===== config.mk =====
export PLATFORM = asap7
export DESIGN_NAME = cis_line_seq_flat
export DESIGN_NICKNAME = d
export VERILOG_FILES = /design/src/rtl/cis_line_seq_pkg.sv /design/src/rtl/cis_line_seq_if.sv /design/src/rtl/cis_line_seq_pix_tick_gen.sv /design/src/rtl/cis_line_seq.sv /design/src/flat_wrapper.sv
export SDC_FILE = /design/constraint.sdc
export NUM_CORES = 1
export LEC_CHECK = 0
export BUFFER_PORTS_ARGS = -buffer_cell BUFx2_ASAP7_75t_R
export CORE_AREA = 1 1 14.1 14.3
export CORNER = WC
export DETAILED_ROUTE_END_ITERATION = 8
export DIE_AREA = 0 0 15.1 15.3
export SYNTH_ARGS = -nofsm -noshare
export SYNTH_HDL_FRONTEND = slang
export SYNTH_HIERARCHICAL = 1
export SYNTH_MINIMUM_KEEP_SIZE = 0
export SYNTH_SLANG_ARGS = --single-unit

===== constraint.sdc =====
# times in ps, capacitances in fF
create_clock -name adc_clk -period 822 [get_ports adc_clk]
set_clock_uncertainty 20 [all_clocks]
set_input_delay 123.3 -clock adc_clk [delete_from_list [all_inputs] [get_ports adc_clk]]
set_output_delay 123.3 -clock adc_clk [all_outputs]
set_load 5 [all_outputs]

===== src/rtl/cis_line_seq_pkg.sv =====
// Shared types for the CIS line-scan sequencer.
// Holds state encodings and the minimum line length helper.
package cis_line_seq_pkg;

  typedef enum logic [2:0] {
    ST_IDLE   = 3'd0,
    ST_SP     = 3'd1,
    ST_DUMMY  = 3'd2,
    ST_ACTIVE = 3'd3,
    ST_GAP    = 3'd4
  } state_t;

  function automatic int min_line(
    input int dummy_pix,
    input int active_pix
  );
    return 1 + dummy_pix + active_pix;
  endfunction

endpackage


===== src/rtl/cis_line_seq_if.sv =====
// Control and timing bundle between sequencer,
// ADC config writer and pixel capture logic.
interface cis_line_seq_if;

  logic        cfg_done;
  logic        start_cis;
  logic [15:0] sp_para;
  logic        cis_sp;
  logic        adc_cds;
  logic        cis_wren;
  logic [11:0] pix_idx;
  logic        line_done;
  logic        busy;
  logic        err_short;

  modport master (
    input  cfg_done,
    input  start_cis,
    input  sp_para,
    output cis_sp,
    output adc_cds,
    output cis_wren,
    output pix_idx,
    output line_done,
    output busy,
    output err_short
  );

  modport slave (
    output cfg_done,
    output start_cis,
    output sp_para,
    input  cis_sp,
    input  adc_cds,
    input  cis_wren,
    input  pix_idx,
    input  line_done,
    input  busy,
    input  err_short
  );

endinterface


===== src/rtl/cis_line_seq_pix_tick_gen.sv =====
// Pixel-period divider: counts adc_clk cycles within a pixel.
// Exposes its next value so the top can register decoded outputs.
module pix_tick_gen #(
  parameter int PIX_DIV = 4,
  parameter int DW      = $clog2(PIX_DIV)
) (
  input  logic          adc_clk,
  input  logic          reset_n,
  input  logic          clear,
  output logic [DW-1:0] div,
  output logic [DW-1:0] div_nxt,
  output logic          pix_last
);

  localparam logic [DW-1:0] DIV_LAST = DW'(PIX_DIV - 1);

  always_comb begin
    pix_last = (div == DIV_LAST);
    div_nxt  = div + 1'b1;
    if (clear || pix_last) begin
      div_nxt = '0;
    end
  end

  always_ff @(negedge adc_clk) begin
    if (!reset_n) begin
      div <= '0;
    end else begin
      div <= div_nxt;
    end
  end

endmodule


===== src/rtl/cis_line_seq.sv =====
// CIS line-scan sequencer: SP pulse, CDS gating, pixel strobes.
// All state and outputs update on the falling edge of adc_clk.
module cis_line_seq
  import cis_line_seq_pkg::*;
#(
  parameter int PIX_DIV    = 4,
  parameter int SP_WIDTH   = 2,
  parameter int DUMMY_PIX  = 2,
  parameter int ACTIVE_PIX = 4
) (
  input  logic           adc_clk,
  input  logic           reset_n,
  cis_line_seq_if.master bus
);

  localparam int DW = $clog2(PIX_DIV);
  localparam logic [15:0] MIN_L =
    16'(min_line(DUMMY_PIX, ACTIVE_PIX));
  localparam logic [15:0] FIRST_ACT = 16'(1 + DUMMY_PIX);
  localparam logic [15:0] LAST_ACT  = 16'(DUMMY_PIX + ACTIVE_PIX);
  localparam logic [15:0] DUMMY_END = 16'(DUMMY_PIX);
  localparam logic [DW-1:0] DIV_LAST = DW'(PIX_DIV - 1);

  state_t        state, state_n;
  logic [15:0]   pcnt, pcnt_n;
  logic [15:0]   len_q;
  logic [15:0]   len_req;
  logic          line_start;
  logic          go;
  logic          short_req;
  logic          tick_clear;
  logic [DW-1:0] div, div_nxt;
  logic          pix_last;

  logic          cis_sp_q, adc_cds_q, cis_wren_q;
  logic          line_done_q, busy_q, err_q;
  logic [11:0]   pix_idx_q;

  pix_tick_gen #(
    .PIX_DIV (PIX_DIV),
    .DW      (DW)
  ) u_tick (
    .adc_clk  (adc_clk),
    .reset_n  (reset_n),
    .clear    (tick_clear),
    .div      (div),
    .div_nxt  (div_nxt),
    .pix_last (pix_last)
  );

  assign go        = bus.start_cis & bus.cfg_done;
  assign short_req = (bus.sp_para < MIN_L);
  assign len_req   = short_req ? MIN_L : bus.sp_para;

  always_comb begin
    state_n    = state;
    pcnt_n     = pcnt;
    line_start = 1'b0;
    if (state == ST_IDLE) begin
      if (go) begin
        state_n    = ST_SP;
        pcnt_n     = '0;
        line_start = 1'b1;
      end
    end else if (!bus.cfg_done) begin
      state_n = ST_IDLE;
      pcnt_n  = '0;
    end else if (pix_last) begin
      if (pcnt == len_q - 16'd1) begin
        pcnt_n = '0;
        if (go) begin
          state_n    = ST_SP;
          line_start = 1'b1;
        end else begin
          state_n = ST_IDLE;
        end
      end else begin
        pcnt_n = pcnt + 16'd1;
        unique case (1'b1)
          (pcnt_n <= DUMMY_END): state_n = ST_DUMMY;
          (pcnt_n >  DUMMY_END && pcnt_n <= LAST_ACT):
            state_n = ST_ACTIVE;
          (pcnt_n >  LAST_ACT):  state_n = ST_GAP;
        endcase
      end
    end
  end

  assign tick_clear = line_start || (state_n == ST_IDLE);

  // Outputs are decoded from next-state values so they line up with state.
  always_ff @(negedge adc_clk) begin
    if (!reset_n) begin
      state       <= ST_IDLE;
      pcnt        <= '0;
      len_q       <= MIN_L;
      err_q       <= 1'b0;
      cis_sp_q    <= 1'b0;
      adc_cds_q   <= 1'b0;
      cis_wren_q  <= 1'b0;
      pix_idx_q   <= '0;
      line_done_q <= 1'b0;
      busy_q      <= 1'b0;
    end else begin
      state <= state_n;
      pcnt  <= pcnt_n;
      if (line_start) begin
        len_q <= len_req;
      end
      if (state_n == ST_IDLE && !bus.start_cis) begin
        err_q <= 1'b0;
      end else if (line_start && short_req) begin
        err_q <= 1'b1;
      end
      cis_sp_q   <= (state_n == ST_SP) &&
                    (int'(div_nxt) < SP_WIDTH);
      adc_cds_q  <= (state_n != ST_IDLE) &&
                    (int'(div_nxt) < PIX_DIV / 2);
      cis_wren_q <= (state_n == ST_ACTIVE) &&
                    (div_nxt == DIV_LAST);
      pix_idx_q  <= (state_n == ST_ACTIVE) ?
                    12'(pcnt_n - FIRST_ACT) : 12'd0;
      line_done_q <= (state_n == ST_ACTIVE) &&
                     (div_nxt == DIV_LAST) &&
                     (pcnt_n == LAST_ACT);
      busy_q     <= (state_n != ST_IDLE);
    end
  end

  assign bus.cis_sp    = cis_sp_q;
  assign bus.adc_cds   = adc_cds_q;
  assign bus.cis_wren  = cis_wren_q;
  assign bus.pix_idx   = pix_idx_q;
  assign bus.line_done = line_done_q;
  assign bus.busy      = busy_q;
  assign bus.err_short = err_q;

endmodule


===== src/flat_wrapper.sv =====
// flat-port wrapper written by rule: the top's interface ports become plain ports
module cis_line_seq_flat import cis_line_seq_pkg::*;
#(
  parameter int PIX_DIV    = 4,
  parameter int SP_WIDTH   = 2,
  parameter int DUMMY_PIX  = 2,
  parameter int ACTIVE_PIX = 4
)
  (adc_clk, reset_n, bus_cfg_done, bus_start_cis, bus_sp_para, bus_cis_sp, bus_adc_cds, bus_cis_wren, bus_pix_idx, bus_line_done, bus_busy, bus_err_short);
  cis_line_seq_if bus_i ();
  input  logic adc_clk;
  input  logic reset_n;
  input wire logic [$bits(bus_i.cfg_done)-1:0] bus_cfg_done;
  input wire logic [$bits(bus_i.start_cis)-1:0] bus_start_cis;
  input wire logic [$bits(bus_i.sp_para)-1:0] bus_sp_para;
  output wire logic [$bits(bus_i.cis_sp)-1:0] bus_cis_sp;
  output wire logic [$bits(bus_i.adc_cds)-1:0] bus_adc_cds;
  output wire logic [$bits(bus_i.cis_wren)-1:0] bus_cis_wren;
  output wire logic [$bits(bus_i.pix_idx)-1:0] bus_pix_idx;
  output wire logic [$bits(bus_i.line_done)-1:0] bus_line_done;
  output wire logic [$bits(bus_i.busy)-1:0] bus_busy;
  output wire logic [$bits(bus_i.err_short)-1:0] bus_err_short;
  assign bus_i.cfg_done = bus_cfg_done;
  assign bus_i.start_cis = bus_start_cis;
  assign bus_i.sp_para = bus_sp_para;
  assign bus_cis_sp = bus_i.cis_sp;
  assign bus_adc_cds = bus_i.adc_cds;
  assign bus_cis_wren = bus_i.cis_wren;
  assign bus_pix_idx = bus_i.pix_idx;
  assign bus_line_done = bus_i.line_done;
  assign bus_busy = bus_i.busy;
  assign bus_err_short = bus_i.err_short;
  cis_line_seq #(.PIX_DIV(PIX_DIV), .SP_WIDTH(SP_WIDTH), .DUMMY_PIX(DUMMY_PIX), .ACTIVE_PIX(ACTIVE_PIX)) u_core (.adc_clk(adc_clk), .reset_n(reset_n), .bus(bus_i));
endmodule

==> results of run 1 <==
==> per-layer routing <==
metal,GRT usage,vias up,part of all wire
M1,-,1789,-
M2,0.1536,2377,0.42
M3,0.1333,213,0.48
M4,0.01762,25,0.083
M5,0.01479,0,0.020
M6,0,0,0
M7,0,-,0
==> worst min-delay path: stages, from the launching register on <==
cell,delay (ps)
DFFLQNx1,87
INVx1,20
OA221x2,28
==> layout by cell type, fill, tap and decap left out, types with 2 or more instances in the layout <==
cell	count
BUFx2	91
DFFLQNx1	55
INVx1	44
NAND2x1	29
AND3x1	27
AND2x2	24
OR3x1	24
OA21x2	21
OA211x2	20
AO21x1	19
NOR2x1	17
OA22x2	15
XNOR2x2	14
OR4x1	12
XOR2x2	11
AND4x1	10
AND4x2	9
OAI22x1	9
NOR3x1	8
OAI21x1	8
AND5x1	7
BUFx4	5
BUFx6f	5
OR2x2	5
OR5x1	5
BUFx3	4
OA31x2	4
NAND3x1	3
AO32x1	3
AOI21x1	3
NAND2x2	2
AO31x2	2
AND2x4	2
AO221x1	2
==> state kept, by name (all words and copies together), names as in the netlist <==
signal,cells
u_core/bus.cis_sp,1
u_core/bus.cis_wren,1
u_core/bus.pix_idx,12
u_core/len_q,16
u_core/u_tick/div,2
u_core/bus.err_short,1
u_core/bus.line_done,1
u_core/pcnt,16
u_core/state,3
u_core/bus.adc_cds,1
u_core/bus.busy,1
==> power groups by stage <==
stage | Sequential [uW] | Combinational, uW | Clock, uW
after floorplan | 67.3 | 17.2 | 0
after detailed placement | 67.5 | 18.8 | 0
after global routing | 65.3 | 20.4 | 37.5
after global placement | 67.5 | 18.6 | 0
final | 65.1 | 19.4 | 34.5
after CTS | 65.1 | 19.3 | 35.5
==> worst paths after layout <==
| path | endpoint | slack, ps | cells after the start |
|---|---|---|---|
| worst min register to register | u_core/bus.err_short$_SDFFE_NP0P_ | 88 | 2 |
| worst max-delay path | u_core/bus.pix_idx[10]$_SDFF_NN0_ | 2 | 10 |
| worst max register to register | u_core/bus.pix_idx[10]$_SDFF_NN0_ | 65 | 10 |
| worst min-delay path | u_core/bus.err_short$_SDFFE_NP0P_ | 88 | 2 |
==> layout make-up <==
cell class                 instances  area [sq um]  share of cell area
inverter                          45         1.983             0.02977
sequential                        55         16.04              0.2408
clock buffer                       7        0.8311             0.01248
multi-input combinational        326         36.80              0.5524
timing repair buffer             102         8.092              0.1215
clock inverter                     1       0.07290            0.001094
tap                               96         2.799             0.04202
==> through the flow <==
step	hold WS, ps	cell area, sq um	setup TNS [ps]	total power (uW)	worst slack [ps]
CTS	87.81	66.43	0	120.0	0.1271
global placement	89.01	64.97	-1889	86.10	-125.8
detailed placement	90.98	64.97	-1947	86.29	-129.6
global route	92.82	66.62	-7.338	123.2	-2.532
floorplan	89.19	59.15	-765.7	84.46	-94.08
finish	87.93	66.62	0	119.1	1.549
==> timing repair <==
item                                    in CTS  in global routing
setup buffers                                3                  2
pin swaps                                    3                  5
endpoints found under the setup margin       9                  6
gates cloned                                 1                  0
resized for setup                            7                  2
==> results.ini, run 1 <==
[cts]
cts_tree=done
clock_latency_ps=99
cts_buffers=5
root_buffer=BUFx4
clk_pin_slew_ps=38
cts_sinks=55
clock_path_buffers=2
ctsHoldBuffers=0
htree_levels=2

[cells_and_area]
nets=555
instances_no_fill=632
drive_gt1_frac=0.4608
post-route-util=0.3933
area_growth_pct=14.37
n_antenna_cell=0
fillers=858

[grt]
grt_pass1_vias=4073
grtUsageTotal=0.06603
grt_start_max_net_pins=23
grt_pass1_wl_um=1968
gr-total-overflow=0

[drt]
wl_m3_um=585
drtIter0Drc=143
drc=0
drt_wl_total_um=1225
vias_per_cell=6.968
wl_m2_um=512
dr_wl_m4_um=102
ant_nets=0
dr.pass1.iters=4
vias=4404
wl_per_cell_um=1.938

[min_path]
hp-start=u_core/bus.err_short$_SDFFE_NP0P_
hold_path.class=reg -> reg

[pwr]
p_clk_frac=0.290
powerDensity_nw_per_um2=1788
p_switching_uw=30.51
intPower_uw=87.60
pwr-share-seq=0.547
leakagePower_uw=0.9711
switching_share=0.2562
pwr-share-comb=0.163
peakVddDrop_v=0.0006690

[run_status]
outcome=finished, final reports clean

[synthesis]
synthCells=470
netlist_area_sq_um=58.25
yosysWarnings=34
synth.avg_cell_area_sq_um=0.1239
syn_nets=490

[worst_setup_path]
cpPeakStageDelay_ps=68
cp.arrival_ps=471
cp_num_buf_inv=2
r2r_start=u_core/len_q[0]$_SDFFE_NN1P_
crit_chain=BUFx12f, NAND2x2, AND4x2, OA211x2, OAI21x1, OAI22x1, OR4x1, BUFx6f, OA31x2, OA21x2
crit_type=in -> reg
cp.required_ps=472
critical-path-top-delay-family=compound AO/OA/AOI/OAI gates
path_max_fanout=6
startpoint=bus_cfg_done
cp-start-kind=input port
end_kind=flop
critPathSlowestCell=OR4x1

[floorplan]
die_h_um=15.30
start_util=0.3439
fp.coreArea_sq_um=169.4
rows=48
die_w_um=15.10
dieArea_sq_um=231.0
ioPinCount=38

[place]
gp_congestion=0.5841
port_buffers=37
placed_cells=618
dp_hpwl_um=973.2

[timing]
slew_headroom=0.3748
drv_slew=0
hold_viol_final=0
final-setup-viol-count=0
tightest_slew_ps=200.1

[run]
drv_cap=0

Note: power is estimated with default switching activity, not from simulation.
==> inputs of run 2 (changes only) <==
--- a/config.mk
+++ b/config.mk
@@ -6,10 +6,13 @@
 export NUM_CORES = 1
 export LEC_CHECK = 0
 export BUFFER_PORTS_ARGS = -buffer_cell BUFx2_ASAP7_75t_R
+export CELL_PAD_IN_SITES_DETAIL_PLACEMENT = 0
+export CELL_PAD_IN_SITES_GLOBAL_PLACEMENT = 1
 export CORE_AREA = 1 1 14.1 14.3
 export CORNER = WC
 export DETAILED_ROUTE_END_ITERATION = 8
 export DIE_AREA = 0 0 15.1 15.3
+export PLACE_DENSITY_LB_ADDON = 0.1
 export SYNTH_ARGS = -nofsm -noshare
 export SYNTH_HDL_FRONTEND = slang
 export SYNTH_HIERARCHICAL = 1
==> results.ini, run 2 (synthesis results as in run 1) <==
[worst_setup_path]
path_max_fanout=7
cp.required_ps=473
cp.arrival_ps=475
end_kind=flop
crit_type=in -> reg
cp-start-kind=input port
r2r_cells=10

[cells_and_area]
n_antenna_cell=0
post-route-util=0.3939
instances_no_fill=634
final_common_cell=BUFx2
final_cell_mix=BUFx2, DFFLQNx1, INVx1, NAND2x1, AND3x1
area_growth_pct=14.54
drive_gt1_frac=0.4628
nets=558
fillers=883
final_cell_area_sq_um=66.72

[cts]
clock_latency_ps=100
ctsHoldBuffers=0
clock_path_buffers=2
root_buffer=BUFx4
clk_pin_slew_ps=39
cts_sinks=55
cts_tree=done
htree_levels=2
cts_buffers=5

[drt]
vias=4450
ant_nets=0
wl_per_cell_um=2.162
wl_m2_um=608
dr_wl_m4_um=87
dr.pass1.iters=3
wl_m3_um=634
drt_wl_total_um=1371
drc=0
drtIter0Drc=76
vias_per_cell=7.019

[timing]
setup_tns_ps=-2.049
hold_viol_final=0
slew_headroom=0.3468
final-setup-viol-count=3
rsz0062_at_grt=true
drv_slew=0
final.setup.worst_slack_ps=-1.456
tightest_slew_ps=209.0

[place]
gp_congestion=0.5563
place_ws_ps=-138.4
placed_cells=623
dp_hpwl_um=1057
postPlaceCellArea_sq_um=65.46
port_buffers=37

[floorplan]
die_h_um=15.30
rows=48
fp.coreArea_sq_um=169.4
ioPinCount=38
start_util=0.3439
dieArea_sq_um=231.0
die_w_um=15.10

[grt]
grt_pass1_wl_um=2107
grt_pass1_vias=4113
grt_start_max_net_pins=23
grtUsageTotal=0.07262
gr-total-overflow=0

[min_path]
min_path_cells=2
hold_path.class=reg -> reg

[run_status]
outcome=finished, violations left
violations=setup timing

[run]
drv_cap=0

[pwr]
peakVddDrop_v=0.0006580
powerDensity_nw_per_um2=1738
leakagePower_uw=0.9711

==> run 2: changes by cell type in the layout (fill, tap and decap cells not counted) <==
cell    previous run  this run
BUFx10             1         0
BUFx4f             1         0
BUFx2             91        92
BUFx3              4         5
BUFx5              1         2
BUFx6f             5         6
==> run 2: final timing paths <==
path,to,slack [ps],startpoint
min,u_core/bus.err_short$_SDFFE_NP0P_,89,u_core/bus.err_short$_SDFFE_NP0P_
max reg2reg,u_core/bus.pix_idx[7]$_SDFF_NN0_,57,u_core/len_q[0]$_SDFFE_NN1P_
min reg2reg,u_core/bus.err_short$_SDFFE_NP0P_,89,u_core/bus.err_short$_SDFFE_NP0P_
max,u_core/bus.pix_idx[7]$_SDFF_NN0_,-1,bus_cfg_done
==> run 2: timing repair <==
| item | in CTS | in global routing |
|---|---|---|
| setup buffers | 2 | 1 |
| gates cloned | 0 | 1 |
| resized for setup | 8 | 1 |
| pin swaps | 3 | 4 |
| endpoints found under the setup margin | 10 | 7 |
==> run 2: critical path: stages <==
cell and delay (ps):
BUFx12f 23, NAND2x1 41, OA21x2 65, OAI22x1 31, OR4x1 75, BUFx6f 39
OA31x2 37, OA21x2 36
==> run 2: per-stage QoR <==
stage,power (uW),hold slack [ps]
4_1_cts,117.0,88.25
2_1_floorplan,84.46,89.19
6_report,115.9,88.55
3_5_place_dp,87.32,90.35
3_3_place_gp,87.26,90.37
5_1_grt,120.2,94.37
==> run 2: area by class of cell <==
type / count / area, sq um / area share
multi-input combinational: 326 / 36.80 / 0.5516
sequential: 55 / 16.04 / 0.2404
clock inverter: 1 / 0.07290 / 0.001093
clock buffer: 6 / 0.5832 / 0.008741
inverter: 45 / 1.983 / 0.02972
timing repair buffer: 105 / 8.442 / 0.1265
tap: 96 / 2.799 / 0.04196
==> run 2: metal layers <==
metal	part of all wire	up-vias	GRT usage
M1	-	1794	-
M2	0.44	2429	0.1752
M3	0.46	195	0.1378
M4	0.063	32	0.02035
M5	0.029	0	0.01984
M6	0	0	0
M7	0	-	0
==> run 2: power breakdown <==
part	leakage, uW	switching (uW)	internal, uW
registers	0.144	1.84	63.2
logic	0.817	9.41	10.2
clock network	0.0103	20.3	10.0
==> inputs of run 3 (changes only) <==
--- a/config.mk
+++ b/config.mk
@@ -5,13 +5,15 @@
 export SDC_FILE = /design/constraint.sdc
 export NUM_CORES = 1
 export LEC_CHECK = 0
+export ABC_AREA = 1
 export BUFFER_PORTS_ARGS = -buffer_cell BUFx2_ASAP7_75t_R
 export CELL_PAD_IN_SITES_DETAIL_PLACEMENT = 0
 export CELL_PAD_IN_SITES_GLOBAL_PLACEMENT = 1
-export CORE_AREA = 1 1 14.1 14.3
+export CORE_AREA = 1 1 14.7 14.9
 export CORNER = WC
+export CTS_CLUSTER_SIZE = 10
 export DETAILED_ROUTE_END_ITERATION = 8
-export DIE_AREA = 0 0 15.1 15.3
+export DIE_AREA = 0 0 15.7 15.9
 export PLACE_DENSITY_LB_ADDON = 0.1
 export SYNTH_ARGS = -nofsm -noshare
 export SYNTH_HDL_FRONTEND = slang
==> results.ini, run 3 <==
[floorplan]
ioPinCount=38
rows=51
die_h_um=15.90
start_util=0.3433
fp.coreArea_sq_um=188.1
dieArea_sq_um=249.6
die_w_um=15.70

[grt]
grt_start_max_net_pins=20
grt_pass1_vias=4370
grt_pass1_wl_um=2102
gr-total-overflow=0
grtUsageTotal=0.06678

[worst_setup_path]
startpoint=bus_cfg_done
cp-start-kind=input port
path_max_fanout=2
cpPeakStageDelay_ps=43
r2r_start=u_core/pcnt[2]$_SDFF_NN0_
crit_type=in -> reg
r2r_cells=20
cp.arrival_ps=474
critPathSlowestCell=AO21x2
rrSetupSlack_ps=36
end_kind=flop
crit_chain=BUFx12f, INVx11, NOR2x2, INVx2, AO21x1, OR2x2, NOR2x2, AO21x2, OAI21x1, INVx3, OAI21x1, NOR2x1, AND2x2, NAND2x2, NOR3x1
worstSetupEndpoint=u_core/bus.line_done$_SDFF_NN0_
critical-path-top-delay-family=simple AND/OR/NAND/NOR gates
cp_num_buf_inv=4
r2r-end=u_core/bus.line_done$_SDFF_NN0_
path_depth=15
cp.required_ps=472

[timing]
final-setup-viol-count=1
rsz0062_at_grt=true
slew_headroom=0.4421
tightest_slew_ps=178.5
final.setup.worst_slack_ps=-2.500
hold_viol_final=0
drv_slew=0

[synthesis]
synth-seq-cells=55
yosysMostFrequentCell=INVx1
yosysWarnings=34
ys.flop_type=DFFLQNx1
ys_seq_area_frac=0.2484
synthAdderAreaFrac=0
synth_top_area_frac=0.2484
synth.avg_cell_area_sq_um=0.1153
synth_simple_gate_area_frac=0.3834
netlist_area_sq_um=64.58
synth_largest_area_cell=DFFLQNx1
synthCells=560
synth_area_leaders=DFFLQNx1, NAND2x1, NOR2x1, XOR2x2, AOI21x1
synth_xor_area_frac=0.08219
netlist_top_cells_count=INVx1, NAND2x1, DFFLQNx1, NOR2x1, AOI21x1
synthArstFlopShare=0
syn_nets=580
yosysUniqueCellTypes=36
synth-compound-area-share=0.1831
synth_comb_area_leader=simple AND/OR/NAND/NOR gates

[drt]
vias_per_cell=5.923
ant_nets=0
dr.pass1.iters=2
drt_wl_total_um=1305
vias=4490
drtIter0Drc=48
wl_per_cell_um=1.722
drc=0

[cts]
clock_latency_ps=100
cts_tree=done
htree_levels=2
clk_pin_slew_ps=40
root_buffer=BUFx4
clock_path_buffers=2
cts_buffers=5
cts_sinks=55

[cells_and_area]
fillers=1025
final_common_cell=BUFx2
n_antenna_cell=0
instances_no_fill=758
final_cell_mix=BUFx2, INVx1, NAND2x1, DFFLQNx1, NOR2x1
nets=675
area_growth_pct=17.45
drive_gt1_frac=0.3979

[place]
port_buffers=37
placed_cells=746
gp_congestion=0.5529
dp_hpwl_um=1124
place_ws_ps=-143.1

[pwr]
powerDensity_nw_per_um2=1757
leakagePower_uw=1.068
peakVddDrop_v=0.0006780

[run_status]
outcome=finished, violations left
violations=setup timing

[run]
drv_cap=0

[min_path]
hold_path.class=reg -> reg

==> run 3: cell types whose count changed in the layout (fill, tap and decap cells not counted), moves of 10 or more <==
| cell | previous run | this run |
|---|---|---|
| AOI21x1 | 3 | 35 |
| INVx1 | 44 | 82 |
| AO21x1 | 19 | 6 |
| OAI21x1 | 8 | 31 |
| NOR2x1 | 17 | 53 |
| XOR2x2 | 11 | 27 |
| OA22x2 | 15 | 0 |
| BUFx2 | 92 | 106 |
| OR3x1 | 24 | 8 |
| NOR2x2 | 1 | 14 |
| OA211x2 | 20 | 9 |
| NAND2x1 | 29 | 65 |
| OR4x1 | 12 | 2 |
==> run 3: stage by stage <==
step                        util  total power [uW]  cell area, sq um  hold WS (ps)  TNS (ps)
final                     0.4032             133.3             75.85         94.47    -2.500
after global routing      0.4032             138.0             75.85         101.5    -33.63
after CTS                 0.4010             134.6             75.44         95.75    -1.662
after detailed placement  0.3939             94.17             74.10         94.25     -4138
after global placement    0.3939             94.08             74.10         95.10     -4094
after floorplan                -             89.76             64.98         91.79     -1371
==> run 3: final cells by class <==
cell class / count / area (sq um) / area share
Multi-Input combinational cell: 383 / 42.14 / 0.5556
Tap cell: 102 / 2.974 / 0.03922
Inverter: 96 / 4.593 / 0.06055
Clock inverter: 1 / 0.1166 / 0.001538
Sequential cell: 55 / 16.04 / 0.2115
Timing Repair Buffer: 114 / 8.967 / 0.1182
Clock buffer: 7 / 1.021 / 0.01346
==> run 3: how the worst min path moves through the flow <==
| stage | to | slack (ps) | from | cells past startpoint |
|---|---|---|---|---|
| after floorplan | u_core/bus.err_short$_SDFFE_NP0P_ | 92 | u_core/bus.err_short$_SDFFE_NP0P_ | 2 |
| after global placement | u_core/bus.err_short$_SDFFE_NP0P_ | 95 | u_core/bus.err_short$_SDFFE_NP0P_ | 2 |
| after detailed placement | u_core/bus.err_short$_SDFFE_NP0P_ | 94 | u_core/bus.err_short$_SDFFE_NP0P_ | 2 |
| after CTS | u_core/bus.err_short$_SDFFE_NP0P_ | 96 | u_core/bus.err_short$_SDFFE_NP0P_ | 2 |
| after global routing | u_core/bus.err_short$_SDFFE_NP0P_ | 101 | u_core/bus.err_short$_SDFFE_NP0P_ | 2 |
| final | u_core/bus.err_short$_SDFFE_NP0P_ | 94 | u_core/bus.err_short$_SDFFE_NP0P_ | 2 |
==> run 3: power breakdown <==
part,switching (uW),internal [uW]
Sequential,1.71,63.3
Clock,21.3,19.9
Combinational,14.0,12.0
Total,37.0,95.1
==> run 3: routing by layer <==
metal	wire length, um	track usage
M7	0	0
M6	0	0
M5	35	0.01633
M4	36	0.01568
M3	653	0.1406
M2	579	0.1494
==> run 3: logic make-up (layout without fill, tap and decap cells) <==
group	Yosys count	in the layout
AND/OR/NAND/NOR	246	246
buffers and inverters	122	218
AO/OA/AOI/OAI	104	104
flip-flops	55	55
XOR/XNOR	33	33
==> run 3: repair_timing <==
item | in CTS | in global routing
setup buffers | 0 | 4
gates cloned | 0 | 0
gates resized for setup | 5 | 5
pin swaps | 4 | 10
hold endpoints to repair | 0 | 0
setup endpoints to repair | 15 | 9
hold buffers | 0 | 0
==> run 3: worst min-delay path, cell delays in order (launching register included) <==
cell      delay (ps)
DFFLQNx1          93
AO21x1            36
AOI21x1           12
